## src/rtl/mem_arb_pkg.sv

```systemverilog
// Shared encodings for the unified-memory arbiter: FSM states and grant ids.
package mem_arb_pkg;

  typedef enum logic [1:0] {
    ST_IDLE   = 2'd0,
    ST_ACCESS = 2'd1,
    ST_DONE   = 2'd2
  } state_t;

  localparam logic GNT_IF = 1'b0;
  localparam logic GNT_DM = 1'b1;

endpackage

```

## src/rtl/mem_arb_pick.sv

```systemverilog
// Combinational grant selection between the fetch (IF) and data (DM) ports.
// Build option: MEM_ARB_RR_EN selects round-robin on contention; otherwise
// DM always beats IF so the older instruction in MEM is never starved.
module mem_arb_pick
  import mem_arb_pkg::*;
(
  input  logic if_req,
  input  logic dm_req,
`ifdef MEM_ARB_RR_EN
  input  logic last_gnt,
`endif
  output logic gnt
);

  // Pick the winner; the value only matters when at least one port requests
  always_comb begin
    gnt = GNT_DM;
`ifdef MEM_ARB_RR_EN
    if (if_req && dm_req) begin
      gnt = ~last_gnt;
    end else if (if_req) begin
      gnt = GNT_IF;
    end
`else
    if (if_req && !dm_req) begin
      gnt = GNT_IF;
    end
`endif
  end

endmodule

```

## src/rtl/mem_arbiter.sv

```systemverilog
// Shares one single-ported, fixed-latency memory between the IF and DM ports.
// One access at a time: IDLE grants and latches the command, ACCESS holds it
// for LAT cycles and captures read data, DONE pulses the granted ack.
// All outputs are registered. Build option: MEM_ARB_RR_EN (round-robin).
// LAT must be at least 1.
module mem_arbiter
  import mem_arb_pkg::*;
#(
  parameter int AW  = 32,
  parameter int DW  = 32,
  parameter int LAT = 2
) (
  input  logic          clk,
  input  logic          rst,
  input  logic          if_req,
  input  logic [AW-1:0] if_addr,
  output logic          if_ack,
  output logic [DW-1:0] if_rdata,
  input  logic          dm_req,
  input  logic          dm_we,
  input  logic [AW-1:0] dm_addr,
  input  logic [DW-1:0] dm_wdata,
  output logic          dm_ack,
  output logic [DW-1:0] dm_rdata,
  output logic          mem_en,
  output logic          mem_we,
  output logic [AW-1:0] mem_addr,
  output logic [DW-1:0] mem_wdata,
  input  logic [DW-1:0] mem_rdata
);

  localparam int CW = $clog2(LAT) + 1;

  state_t        state;
  logic [CW-1:0] cnt;
  logic          gnt;
  // Grant of the current/most recent access; doubles as the round-robin
  // last-grant flag when that option is built in.
  logic          gnt_q;

  mem_arb_pick u_pick (
    .if_req   (if_req),
    .dm_req   (dm_req),
`ifdef MEM_ARB_RR_EN
    .last_gnt (gnt_q),
`endif
    .gnt      (gnt)
  );

  // Access sequencer: grant and latch, hold the command LAT cycles, pulse ack
  always_ff @(posedge clk) begin
    if (rst) begin
      state     <= ST_IDLE;
      cnt       <= '0;
      gnt_q     <= GNT_IF;
      mem_en    <= 1'b0;
      mem_we    <= 1'b0;
      mem_addr  <= '0;
      mem_wdata <= '0;
      if_ack    <= 1'b0;
      dm_ack    <= 1'b0;
      if_rdata  <= '0;
      dm_rdata  <= '0;
    end else begin
      case (state)
        ST_IDLE: begin
          if (if_req || dm_req) begin
            gnt_q  <= gnt;
            cnt    <= CW'(LAT - 1);
            mem_en <= 1'b1;
            state  <= ST_ACCESS;
            if (gnt == GNT_DM) begin
              mem_addr  <= dm_addr;
              mem_we    <= dm_we;
              mem_wdata <= dm_wdata;
            end else begin
              // Fetches are always reads; write data is left as it was
              mem_addr <= if_addr;
              mem_we   <= 1'b0;
            end
          end
        end

        ST_ACCESS: begin
          if (cnt != '0) begin
            cnt <= cnt - CW'(1);
          end else begin
            // mem_rdata is valid only in this last command cycle
            if (!mem_we) begin
              if (gnt_q == GNT_DM) begin
                dm_rdata <= mem_rdata;
              end else begin
                if_rdata <= mem_rdata;
              end
            end
            mem_en <= 1'b0;
            mem_we <= 1'b0;
            if (gnt_q == GNT_DM) begin
              dm_ack <= 1'b1;
            end else begin
              if_ack <= 1'b1;
            end
            state <= ST_DONE;
          end
        end

        ST_DONE: begin
          // Requests are ignored here so a requester has a cycle to drop
          if_ack <= 1'b0;
          dm_ack <= 1'b0;
          state  <= ST_IDLE;
        end

        default: begin
          state <= ST_IDLE;
        end
      endcase
    end
  end

endmodule

```

## config.mk

```make
export PLATFORM = ihp-sg13g2
export DESIGN_NAME = mem_arbiter
export DESIGN_NICKNAME = d
export VERILOG_FILES = /design/src/rtl/mem_arb_pkg.sv /design/src/rtl/mem_arb_pick.sv /design/src/rtl/mem_arbiter.sv
export SDC_FILE = /design/constraint.sdc
export NUM_CORES = 1
export LEC_CHECK = 0
export BUFFER_PORTS_ARGS = -buffer_cell sg13g2_buf_2
export CORE_ASPECT_RATIO = 2
export CORE_MARGIN = 20
export CORE_UTILIZATION = 30
export CTS_CLUSTER_DIAMETER = 40
export DETAILED_ROUTE_END_ITERATION = 10
export GPL_TIMING_DRIVEN = 0
export PLACE_DENSITY = 0.55
export SLEW_MARGIN = 20
export SYNTH_ARGS = -nofsm -noshare
export SYNTH_HDL_FRONTEND = slang
export SYNTH_HIERARCHICAL = 1
export SYNTH_SLANG_ARGS = --single-unit
```

## constraint.sdc

```tcl
create_clock -name clk -period 1.2 [get_ports clk]
set_clock_uncertainty 0.05 [all_clocks]
set_input_delay 0 -clock clk [delete_from_list [all_inputs] [get_ports clk]]
set_output_delay 0 -clock clk [all_outputs]
set_load 0.02 [all_outputs]
```

==> impl_metrics.yaml, run 1 <==
run_status:
  outcome: "complete, but fails checks"
  violations: "fanout limit"
power_and_ir_drop:
  max-vdd-ir-drop_mv: 12.1
  p_leak_nw: 1390
  powerDensity_nw_per_um2: 812
cts:
  clk_path_buf_depth: 3
  ctsHtreeMaxLevel: 5
  cts_tree: "built"
  cts-root-buf: "buf_16"
  clock_latency_ns: 0.29
  numCtsBuffers: 49
  cts.clk_slew.worst_paths_ns: 0.02
  cts_sinks: 137
layout:
  multiInputGateArea_um2: 5050
  antenna_cells: 0
  fill_cells: 2230
  drive_above_1_share_pct: 29.0
  final_util_pct: 51.7
  fin_nets: 1382
  seq_area_um2: 6720
  stdcell_count: 1256
  postLayoutCellArea_um2: 20600
  area_delta_synth_final_pct: 68.3
timing:
  setup_ws_ns: 0.0336
  maxSlewViolCount: 0
  max-slew-margin-rel_pct: 86.3
  post-route-period-util_pct: 97.2
  tightest_slew_ns: 0.344
  hold_viol_final: 0
  setup_viol: 0
  drv_fanout: 1
  finalCriticalPeriod_ns: 1.17
  fmax_mhz: 857
place:
  place_area_um2: 16000
  io_buffers: 263
  dp_hpwl_mm: 27.0
  pre_cts_ws_ns: -0.480
  dp.cells: 1063
  gp_congestion: 0.550
min_path:
  hold_depth: 4
  min_to: "mem_addr[31]$_SDFFE_PP0P_"
  hold_start: "dm_req"
  min_path_type: "in -> reg"
floorplanning:
  fp-row-count: 74
  die_area_um2: 59600
  io-pin-count: 265
  start_util_pct: 30.7
  die_h_um: 326
  die_w_um: 183
  core_um2: 39900
  floorplan.tapcells: 0
grt:
  globalRouteOverflowTotal: 0
  antenna_found_initial: 0
  grt_pass1_wl_mm: 50.4
  track_usage_pct: 7.78
  grt_max_degree: 17
  grt_pass1_vias: 6684
critical_path:
  critPathArrivalTime_ns: 1.27
  crit_path_max_incr_delay_ns: 0.38
  critical_path_required_ns: 1.31
  start_kind: "input pin"
  critPathKind: "in -> reg"
  rrSetupSlack_ns: 0.05
  slowest_stage: "dlygate4sd3_1"
  worstRegToRegCells: 7
  crit_chain: "buf_2, nand2b_2, buf_2, buf_2, mux2_1, dlygate4sd3_1, nor3_1, nor3_1"
  worstReg2RegStart: "state[0]$_SDFFE_PP0P_"
  worstSetupEndpointType: "register"
  crit_path_max_fanout: 8
  timing.rr.end: "if_rdata[9]$_SDFFE_PP0P_"
  path_common_cell: "buf_2"
detailed_routing:
  postRouteAntennaNets: 0
  drtIter0Drc: 263
  drt_first_pass_iters: 4
  via_per_inst: 4.87
  vias: 6112
  wire_per_inst_um: 27.6
  drt-total-wl_mm: 34.7
  drc: 0
synth:
  netlist_top_cells_count: "nor2b_1 (162), dfrbpq_1 (137), mux2_1 (127)"
  yosys_warnings: 4
  syn_avg_cell_area_um2: 19.8
  synth_top_area_cell: "dfrbpq_1"
  ys_seq_elements: 137
  synth_most_common_cell: "nor2b_1"
  ys_seq_area_share_pct: 54.8
  netlist.area_leader.share_pct: 54.8
  synth.area.top_cells: "dfrbpq_1 (55%), mux2_1 (19%), nor2b_1 (12%)"
  synthCells: 617
  synthDistinctLibCells: 26
  synth_flop_cell: "dfrbpq_1"
  netlist_area_um2: 12200
flow_run:
  maxCapViolCount: 0
==> worst max-delay path by stage <==
stage	slack, ns	depth (start not counted)	endpoint	start
finish	0.03	8	mem_addr[11]$_SDFFE_PP0P_	dm_req
global placement	-0.20	4	dm_rdata[5]$_SDFFE_PP0P_	state[1]$_SDFFE_PP0P_
detailed placement	-0.48	5	dm_rdata[31]$_SDFFE_PP0P_	state[1]$_SDFFE_PP0P_
floorplan	0.1	4	dm_rdata[0]$_SDFFE_PP0P_	cnt[1]$_SDFFE_PP0P_
CTS	0.005	7	mem_wdata[7]$_SDFFE_PP0P_	state[1]$_SDFFE_PP0P_
global route	-0.0003	7	mem_wdata[11]$_SDFFE_PP0P_	state[1]$_SDFFE_PP0P_
==> cells in the final DEF (no fill, tap or decap), drive strengths merged <==
cell,n
a21oi,37
a221oi,2
a22oi,1
and2,1
buf,420
dfrbpq,137
dlygate4sd3,129
inv,10
mux2,129
nand2,5
nand2b,5
nand3,2
nand3b,1
nor2,4
nor2b,162
nor3,67
nor4,2
o21ai,2
or2,3
tiehi,137
==> sequential cells by signal, summed over array words and instances, names as in the netlist <==
name	count
cnt	2
if_rdata	32
mem_addr	32
if_ack	1
state	2
mem_wdata	32
mem_we	1
dm_rdata	32
gnt_q	1
mem_en	1
dm_ack	1
==> power breakdown <==
| group | internal [W] | switching, W | total, W |
|---|---|---|---|
| logic | 0.00113 | 0.000901 | 0.00203 |
| registers | 0.00664 | 0.000106 | 0.00675 |
| clock network | 0.00593 | 0.00202 | 0.00795 |
| total | 0.0137 | 0.00303 | 0.0167 |
==> per-stage QoR <==
step / TNS, ns / power [W] / hold WS, ns
floorplan: 0 / 0.00778 / 0.143
global placement: -8.23 / 0.00840 / 0.203
detailed placement: -26.21 / 0.00848 / 0.202
CTS: 0 / 0.0168 / 0.0134
global route: -0.000273 / 0.0172 / 0.0352
finish: 0 / 0.0167 / 0.0634
==> critical path, delay by kind of cell <==
family	cells	cell delay, ns
simple gates	3	0.39
mux	1	0.14
buf+inv	4	0.73
==> layer usage <==
metal / up-vias / part of all wire [%] / wire length [um] / global-route usage (%)
Metal5: - / 0 / 0 / 0
Metal4: 0 / 2.0 / 708 / 0.201
Metal3: 75 / 42 / 14500 / 11.4
Metal2: 2690 / 56 / 19500 / 20.5
Metal1: 3347 / - / - / -
==> what timing repair did <==
item | CTS | global route
cloned | 0 | 0
pin swaps | 1 | 1
setup endpoints to repair | 104 | 97
endpoints found under the hold margin | 129 | 0
setup buffers | 3 | 4
hold buffers | 129 | 0
gates resized for setup | 31 | 18
==> area by class of cell <==
| cell class | instances | share of cell area, % |
|---|---|---|
| multi-input combinational | 423 | 24.5 |
| clock inverter | 9 | 0.238 |
| clock buffer | 49 | 10.8 |
| sequential | 137 | 32.6 |
| tie | 137 | 4.82 |
| timing repair buffer | 447 | 24.5 |
| inverter | 1 | 0.0264 |
| buffer | 53 | 2.52 |
==> logic make-up after synthesis <==
family	count (synthesis)	synth area share, %
muxes	129	19.1
AOI/OAI and AO/OA	42	3.21
buffers and inverters	56	4.04
DFF	137	54.8
and+or+nand+nor	252	18.7
other	1	0.0593
Power figures use the tool's default switching activity.
==> inputs of run 2 (changes only) <==
Settings changed: CELL_PAD_IN_SITES_DETAIL_PLACEMENT set to 2, CELL_PAD_IN_SITES_GLOBAL_PLACEMENT set to 2, PLACE_DENSITY 0.55 to 0.77.
==> impl_metrics.yaml, run 2 (synthesis gave the netlist of run 1 again) <==
layout:
  layout_commonest_cell: "buf_2"
  postLayoutCellArea_um2: 20800
  antenna_cells: 0
  fin_nets: 1387
  drive_above_1_share_pct: 29.6
  area_delta_synth_final_pct: 69.7
  final_util_pct: 52.1
  final_cell_mix: "buf_2 (279), nor2b_1 (161), tiehi (137)"
timing:
  maxSlewViolCount: 0
  post-route-period-util_pct: 96.2
  drv_fanout: 1
  tightest_slew_ns: 0.381
  fin_hold_ws_ns: 0.0761
  fmax_mhz: 866
  finalCriticalPeriod_ns: 1.15
  max-slew-margin-rel_pct: 84.8
  rsz0062_at_grt: "yes"
  setup_viol: 0
  setup_ws_ns: 0.0454
  hold_viol_final: 0
floorplanning:
  io-pin-count: 265
  die_area_um2: 59600
  die_h_um: 326
  core_um2: 39900
  start_util_pct: 30.7
  fp-row-count: 74
  floorplan.tapcells: 0
  die_w_um: 183
critical_path:
  critPathKind: "in -> reg"
  critical_path_required_ns: 1.31
  crit_path_max_incr_delay_ns: 0.40
  worstRegToRegCells: 7
  rrSetupSlack_ns: 0.06
  critPathArrivalTime_ns: 1.27
  worstReg2RegStart: "state[0]$_SDFFE_PP0P_"
  slowest_stage: "dlygate4sd3_1"
  cp_top_family: "buffers and inverters"
  crit_path_max_fanout: 8
  crit_chain: "buf_2, nand2b_2, buf_2, buf_4, mux2_1, dlygate4sd3_1, nor3_1, nor3_1"
  worstSetupEndpointType: "register"
  timing.rr.end: "if_rdata[23]$_SDFFE_PP0P_"
  start_kind: "input pin"
  crit_buf_inv: 4
cts:
  ctsHtreeMaxLevel: 5
  cts.clk_slew.worst_paths_ns: 0.02
  cts_tree: "built"
  cts_sinks: 137
  clk_path_buf_depth: 3
  cts-root-buf: "buf_16"
  clock_latency_ns: 0.29
  numCtsBuffers: 49
grt:
  grt_busiest_layer: "Metal2"
  track_usage_pct: 9.99
  globalRouteOverflowTotal: 0
  grtUsagemetal2_pct: 28.0
  antenna_found_initial: 0
  metal3_usage_pct: 13.3
  grt_pass1_wl_mm: 64.3
  metal4_usage_pct: 0.380
  grt_max_degree: 17
  grt_pass1_vias: 7553
place:
  pre_cts_ws_ns: -0.439
  place_area_um2: 16000
  gp_congestion: 0.555
  io_buffers: 263
  dp_hpwl_mm: 29.2
power_and_ir_drop:
  p_comb_share_pct: 12.9
  power.share.clock_pct: 47.3
  max-vdd-ir-drop_mv: 51.5
  p_leak_nw: 1370
  powerDensity_nw_per_um2: 819
  total_power_w: 0.0170
  p_switching_w: 0.00329
  p_int_w: 0.0137
  swShare_pct: 19.3
  pwr-share-seq_pct: 39.7
detailed_routing:
  vias: 6680
  drt-total-wl_mm: 44.2
  via_per_inst: 5.30
  postRouteAntennaNets: 0
  wire_per_inst_um: 35.1
  drc: 0
  drtIter0Drc: 235
  drt_first_pass_iters: 4
flow_run:
  maxCapViolCount: 0
min_path:
  hold_start: "dm_req"
  min_to: "mem_addr[31]$_SDFFE_PP0P_"
  hold_depth: 5
  min_path_type: "in -> reg"
run_status:
  outcome: "complete, but fails checks"
  violations: "fanout limit"
## run 2: metal layers
metal,share of wire [%],wire length [um],up-vias
Metal1,-,-,3368
Metal2,59,26200,3218
Metal3,39,17100,92
Metal4,2.0,888,2
Metal5,0.0045,2,-
## run 2: power by group through the flow
stage | Clock [W] | Sequential, W | Combinational (W)
floorplan | 0 | 0.00695 | 0.000826
global placement | 0 | 0.00678 | 0.00164
detailed placement | 0 | 0.00679 | 0.00172
CTS | 0.00807 | 0.00675 | 0.00208
global route | 0.00834 | 0.00679 | 0.00237
finish | 0.00806 | 0.00677 | 0.00220
## run 2: timing repair
item,CTS,global route
gates resized for setup,39,29
setup buffers,2,10
setup endpoints to repair,105,76
pin swaps,1,4
endpoints found under the hold margin,129,0
hold buffers,129,0
## run 2: tightest hold or removal path: stages
cell and delay, ns:
buf_2 0.07, or2_1 0.11, buf_2 0.09, a21oi_1 0.08
nor3_1 0.04
## run 2: per-stage QoR
stage	instances	TNS (ns)
finish	1261	0
global route	1261	-0.0149
CTS	1252	0
detailed placement	1063	-27.00
global placement	1016	-7.48
floorplan	753	0
## run 2: final cells by class
type	count	area [um^2]
fill	2379	19100
sequential	137	6720
timing repair buffer	452	5140
multi-input combinational	423	5100
clock buffer	49	2220
tie	137	994
buffer	53	559
clock inverter	9	49.0
inverter	1	5.44
## run 2: worst max path at each step
stage / slack, ns / to / cells past startpoint / start
3_3_place_gp: -0.17 / dm_rdata[10]$_SDFFE_PP0P_ / 4 / state[1]$_SDFFE_PP0P_
5_1_grt: -0.01 / mem_addr[16]$_SDFFE_PP0P_ / 8 / dm_req
4_1_cts: 0.003 / mem_wdata[9]$_SDFFE_PP0P_ / 7 / state[1]$_SDFFE_PP0P_
3_5_place_dp: -0.44 / dm_rdata[23]$_SDFFE_PP0P_ / 5 / state[1]$_SDFFE_PP0P_
2_1_floorplan: 0.1 / dm_rdata[0]$_SDFFE_PP0P_ / 4 / cnt[1]$_SDFFE_PP0P_
6_report: 0.05 / mem_addr[16]$_SDFFE_PP0P_ / 8 / dm_req
==> inputs of run 3 (changes only) <==
Settings changed: ABC_AREA set to 1, PLACE_DENSITY 0.77 to 0.82.
==> impl_metrics.yaml, run 3 <==
run_status:
  outcome: "complete, but fails checks"
  violations: "fanout limit, setup timing"
timing:
  finalCriticalPeriod_ns: 1.20
  tightest_slew_ns: 0.269
  setup_viol: 1
  max-slew-margin-rel_pct: 89.3
  setup_ws_ns: -0.00297
  post-route-period-util_pct: 100
  drv_fanout: 1
  fin_hold_ws_ns: 0.126
  hold_viol_final: 0
  fin_tns_setup_ns: -0.00297
  maxSlewViolCount: 0
  fmax_mhz: 831
detailed_routing:
  wire_per_inst_um: 35.5
  vias: 8390
  drt-total-wl_mm: 55.2
  postRouteAntennaNets: 0
  via_per_inst: 5.40
  drc: 0
  drtIter0Drc: 415
  drt_first_pass_iters: 5
floorplanning:
  start_util_pct: 30.6
  die_w_um: 186
  io-pin-count: 265
  die_area_um2: 62000
  fp-row-count: 76
  die_h_um: 333
  core_um2: 41900
  floorplan.tapcells: 0
place:
  pre_cts_ws_ns: -0.319
  dp_hpwl_mm: 33.3
  place_area_um2: 16600
  io_buffers: 264
  gp_congestion: 0.588
critical_path:
  path_common_cell: "buf_8"
  slowest_stage: "dfrbpq_2"
  crit_path_max_incr_delay_ns: 0.19
  critPathArrivalTime_ns: 1.31
  start_kind: "register"
  crit_path_max_fanout: 8
  worstSetupEndpointType: "register"
  critPathKind: "reg -> reg"
  cp_top_family: "buffers and inverters"
  crit_buf_inv: 5
  critical_path_required_ns: 1.31
  crit_chain: "nor3_2, buf_8, nand2_2, buf_8, buf_16, buf_8, buf_8, nand2_1, nand2_1, nor2_1"
power_and_ir_drop:
  power.share.clock_pct: 45.8
  powerDensity_nw_per_um2: 817
  max-vdd-ir-drop_mv: 20.3
  p_comb_share_pct: 15.4
  p_int_w: 0.0139
  swShare_pct: 21.8
  p_leak_nw: 1420
  pwr-share-seq_pct: 38.8
  p_switching_w: 0.00387
grt:
  grt_pass1_wl_mm: 77.0
  antenna_found_initial: 0
  grt_max_degree: 17
  grt_pass1_vias: 8932
  track_usage_pct: 11.5
  globalRouteOverflowTotal: 0
layout:
  area_delta_synth_final_pct: 69.2
  antenna_cells: 0
  drive_above_1_share_pct: 28.4
  fill_cells: 2672
  fin_nets: 1681
  layout_commonest_cell: "buf_2"
  postLayoutCellArea_um2: 21700
  final_cell_mix: "buf_2 (288), nand2_1 (230), nor2_1 (184)"
cts:
  cts_tree: "built"
  cts_sinks: 137
  cts.clk_slew.worst_paths_ns: 0.02
  clock_latency_ns: 0.29
  clk_path_buf_depth: 3
  cts-root-buf: "buf_16"
  ctsHtreeMaxLevel: 5
  numCtsBuffers: 49
synth:
  synth_flop_cell: "dfrbpq_1"
  synth_top_area_cell: "dfrbpq_1"
  ys_seq_area_share_pct: 52.3
  synthDistinctLibCells: 21
  synth_most_common_cell: "nand2_1"
  netlist.area_leader.share_pct: 52.3
  ys_seq_elements: 137
  syn_avg_cell_area_um2: 14.3
  synthCells: 899
  yosys_warnings: 4
  netlist_area_um2: 12800
  synth.area.top_cells: "dfrbpq_1 (52%), nand2_1 (14%), nor2_1 (11%)"
  netlist_top_cells_count: "nand2_1 (241), nor2_1 (201), dfrbpq_1 (137)"
flow_run:
  maxCapViolCount: 0
min_path:
  min_path_type: "in -> reg"
run 3: layout make-up:
type | count | area [um^2] | area share [%]
timing repair buffer | 462 | 5410 | 24.9
multi-input combinational | 589 | 4880 | 22.5
tie | 137 | 994 | 4.58
inverter | 109 | 606 | 2.79
buffer | 63 | 851 | 3.92
clock buffer | 49 | 2220 | 10.2
clock inverter | 9 | 49.0 | 0.225
sequential | 137 | 6720 | 30.9
run 3: tightest hold or removal path: cells and delay by family:
kind | cells | cell delay, ns
buffers and inverters | 3 | 0.30
and+or+nand+nor | 2 | 0.12
run 3: final timing paths:
kind	startpoint	end	slack (ns)	cells past startpoint
worst max-delay path	cnt[1]$_SDFFE_PP0P_	if_rdata[31]$_SDFFE_PP0P_	-0.003	10
worst max register to register	cnt[1]$_SDFFE_PP0P_	if_rdata[31]$_SDFFE_PP0P_	-0.003	10
worst min-delay path	rst	if_rdata[2]$_SDFFE_PP0P_	0.13	5
worst min register to register	mem_en$_SDFFE_PP0P_	mem_en$_SDFFE_PP0P_	0.25	2
run 3: power groups by stage:
stage	sequential (W)	clock (W)	combinational [W]
2_1_floorplan	0.00709	0	0.000899
3_3_place_gp	0.00688	0	0.00187
3_5_place_dp	0.00689	0	0.00202
4_1_cts	0.00686	0.00805	0.00241
5_1_grt	0.00692	0.00836	0.00295
6_report	0.00689	0.00814	0.00273
run 3: cells by family after synthesis:
logic type / Yosys count / synth area share, %
AND/OR/NAND/NOR: 522 / 32.2
buffers and inverters: 172 / 10.8
flip-flops: 137 / 52.3
AO/OA/AOI/OAI: 67 / 4.73
other: 1 / 0.0565
run 3: what timing repair did:
item,CTS,global route
resized for setup,39,86
endpoints found under the hold margin,132,0
setup buffers,4,6
endpoints found under the setup margin,110,103
pin swaps,2,17
hold buffers,131,0
run 3: routing by layer:
layer	up-vias	wire length, um	GRT usage (%)
Metal5	-	0	0
Metal2	4183	33100	32.5
Metal1	4034	-	-
Metal4	0	1630	0.394
Metal3	173	20400	14.9
run 3: through the flow:
stage          utilization (%)  instances  power, W
2_1_floorplan                -       1035   0.00799
3_3_place_gp              38.7       1299   0.00875
3_5_place_dp              39.7       1356   0.00891
4_1_cts                   50.7       1549    0.0173
5_1_grt                   51.8       1555    0.0182
6_report                  51.8       1555    0.0178
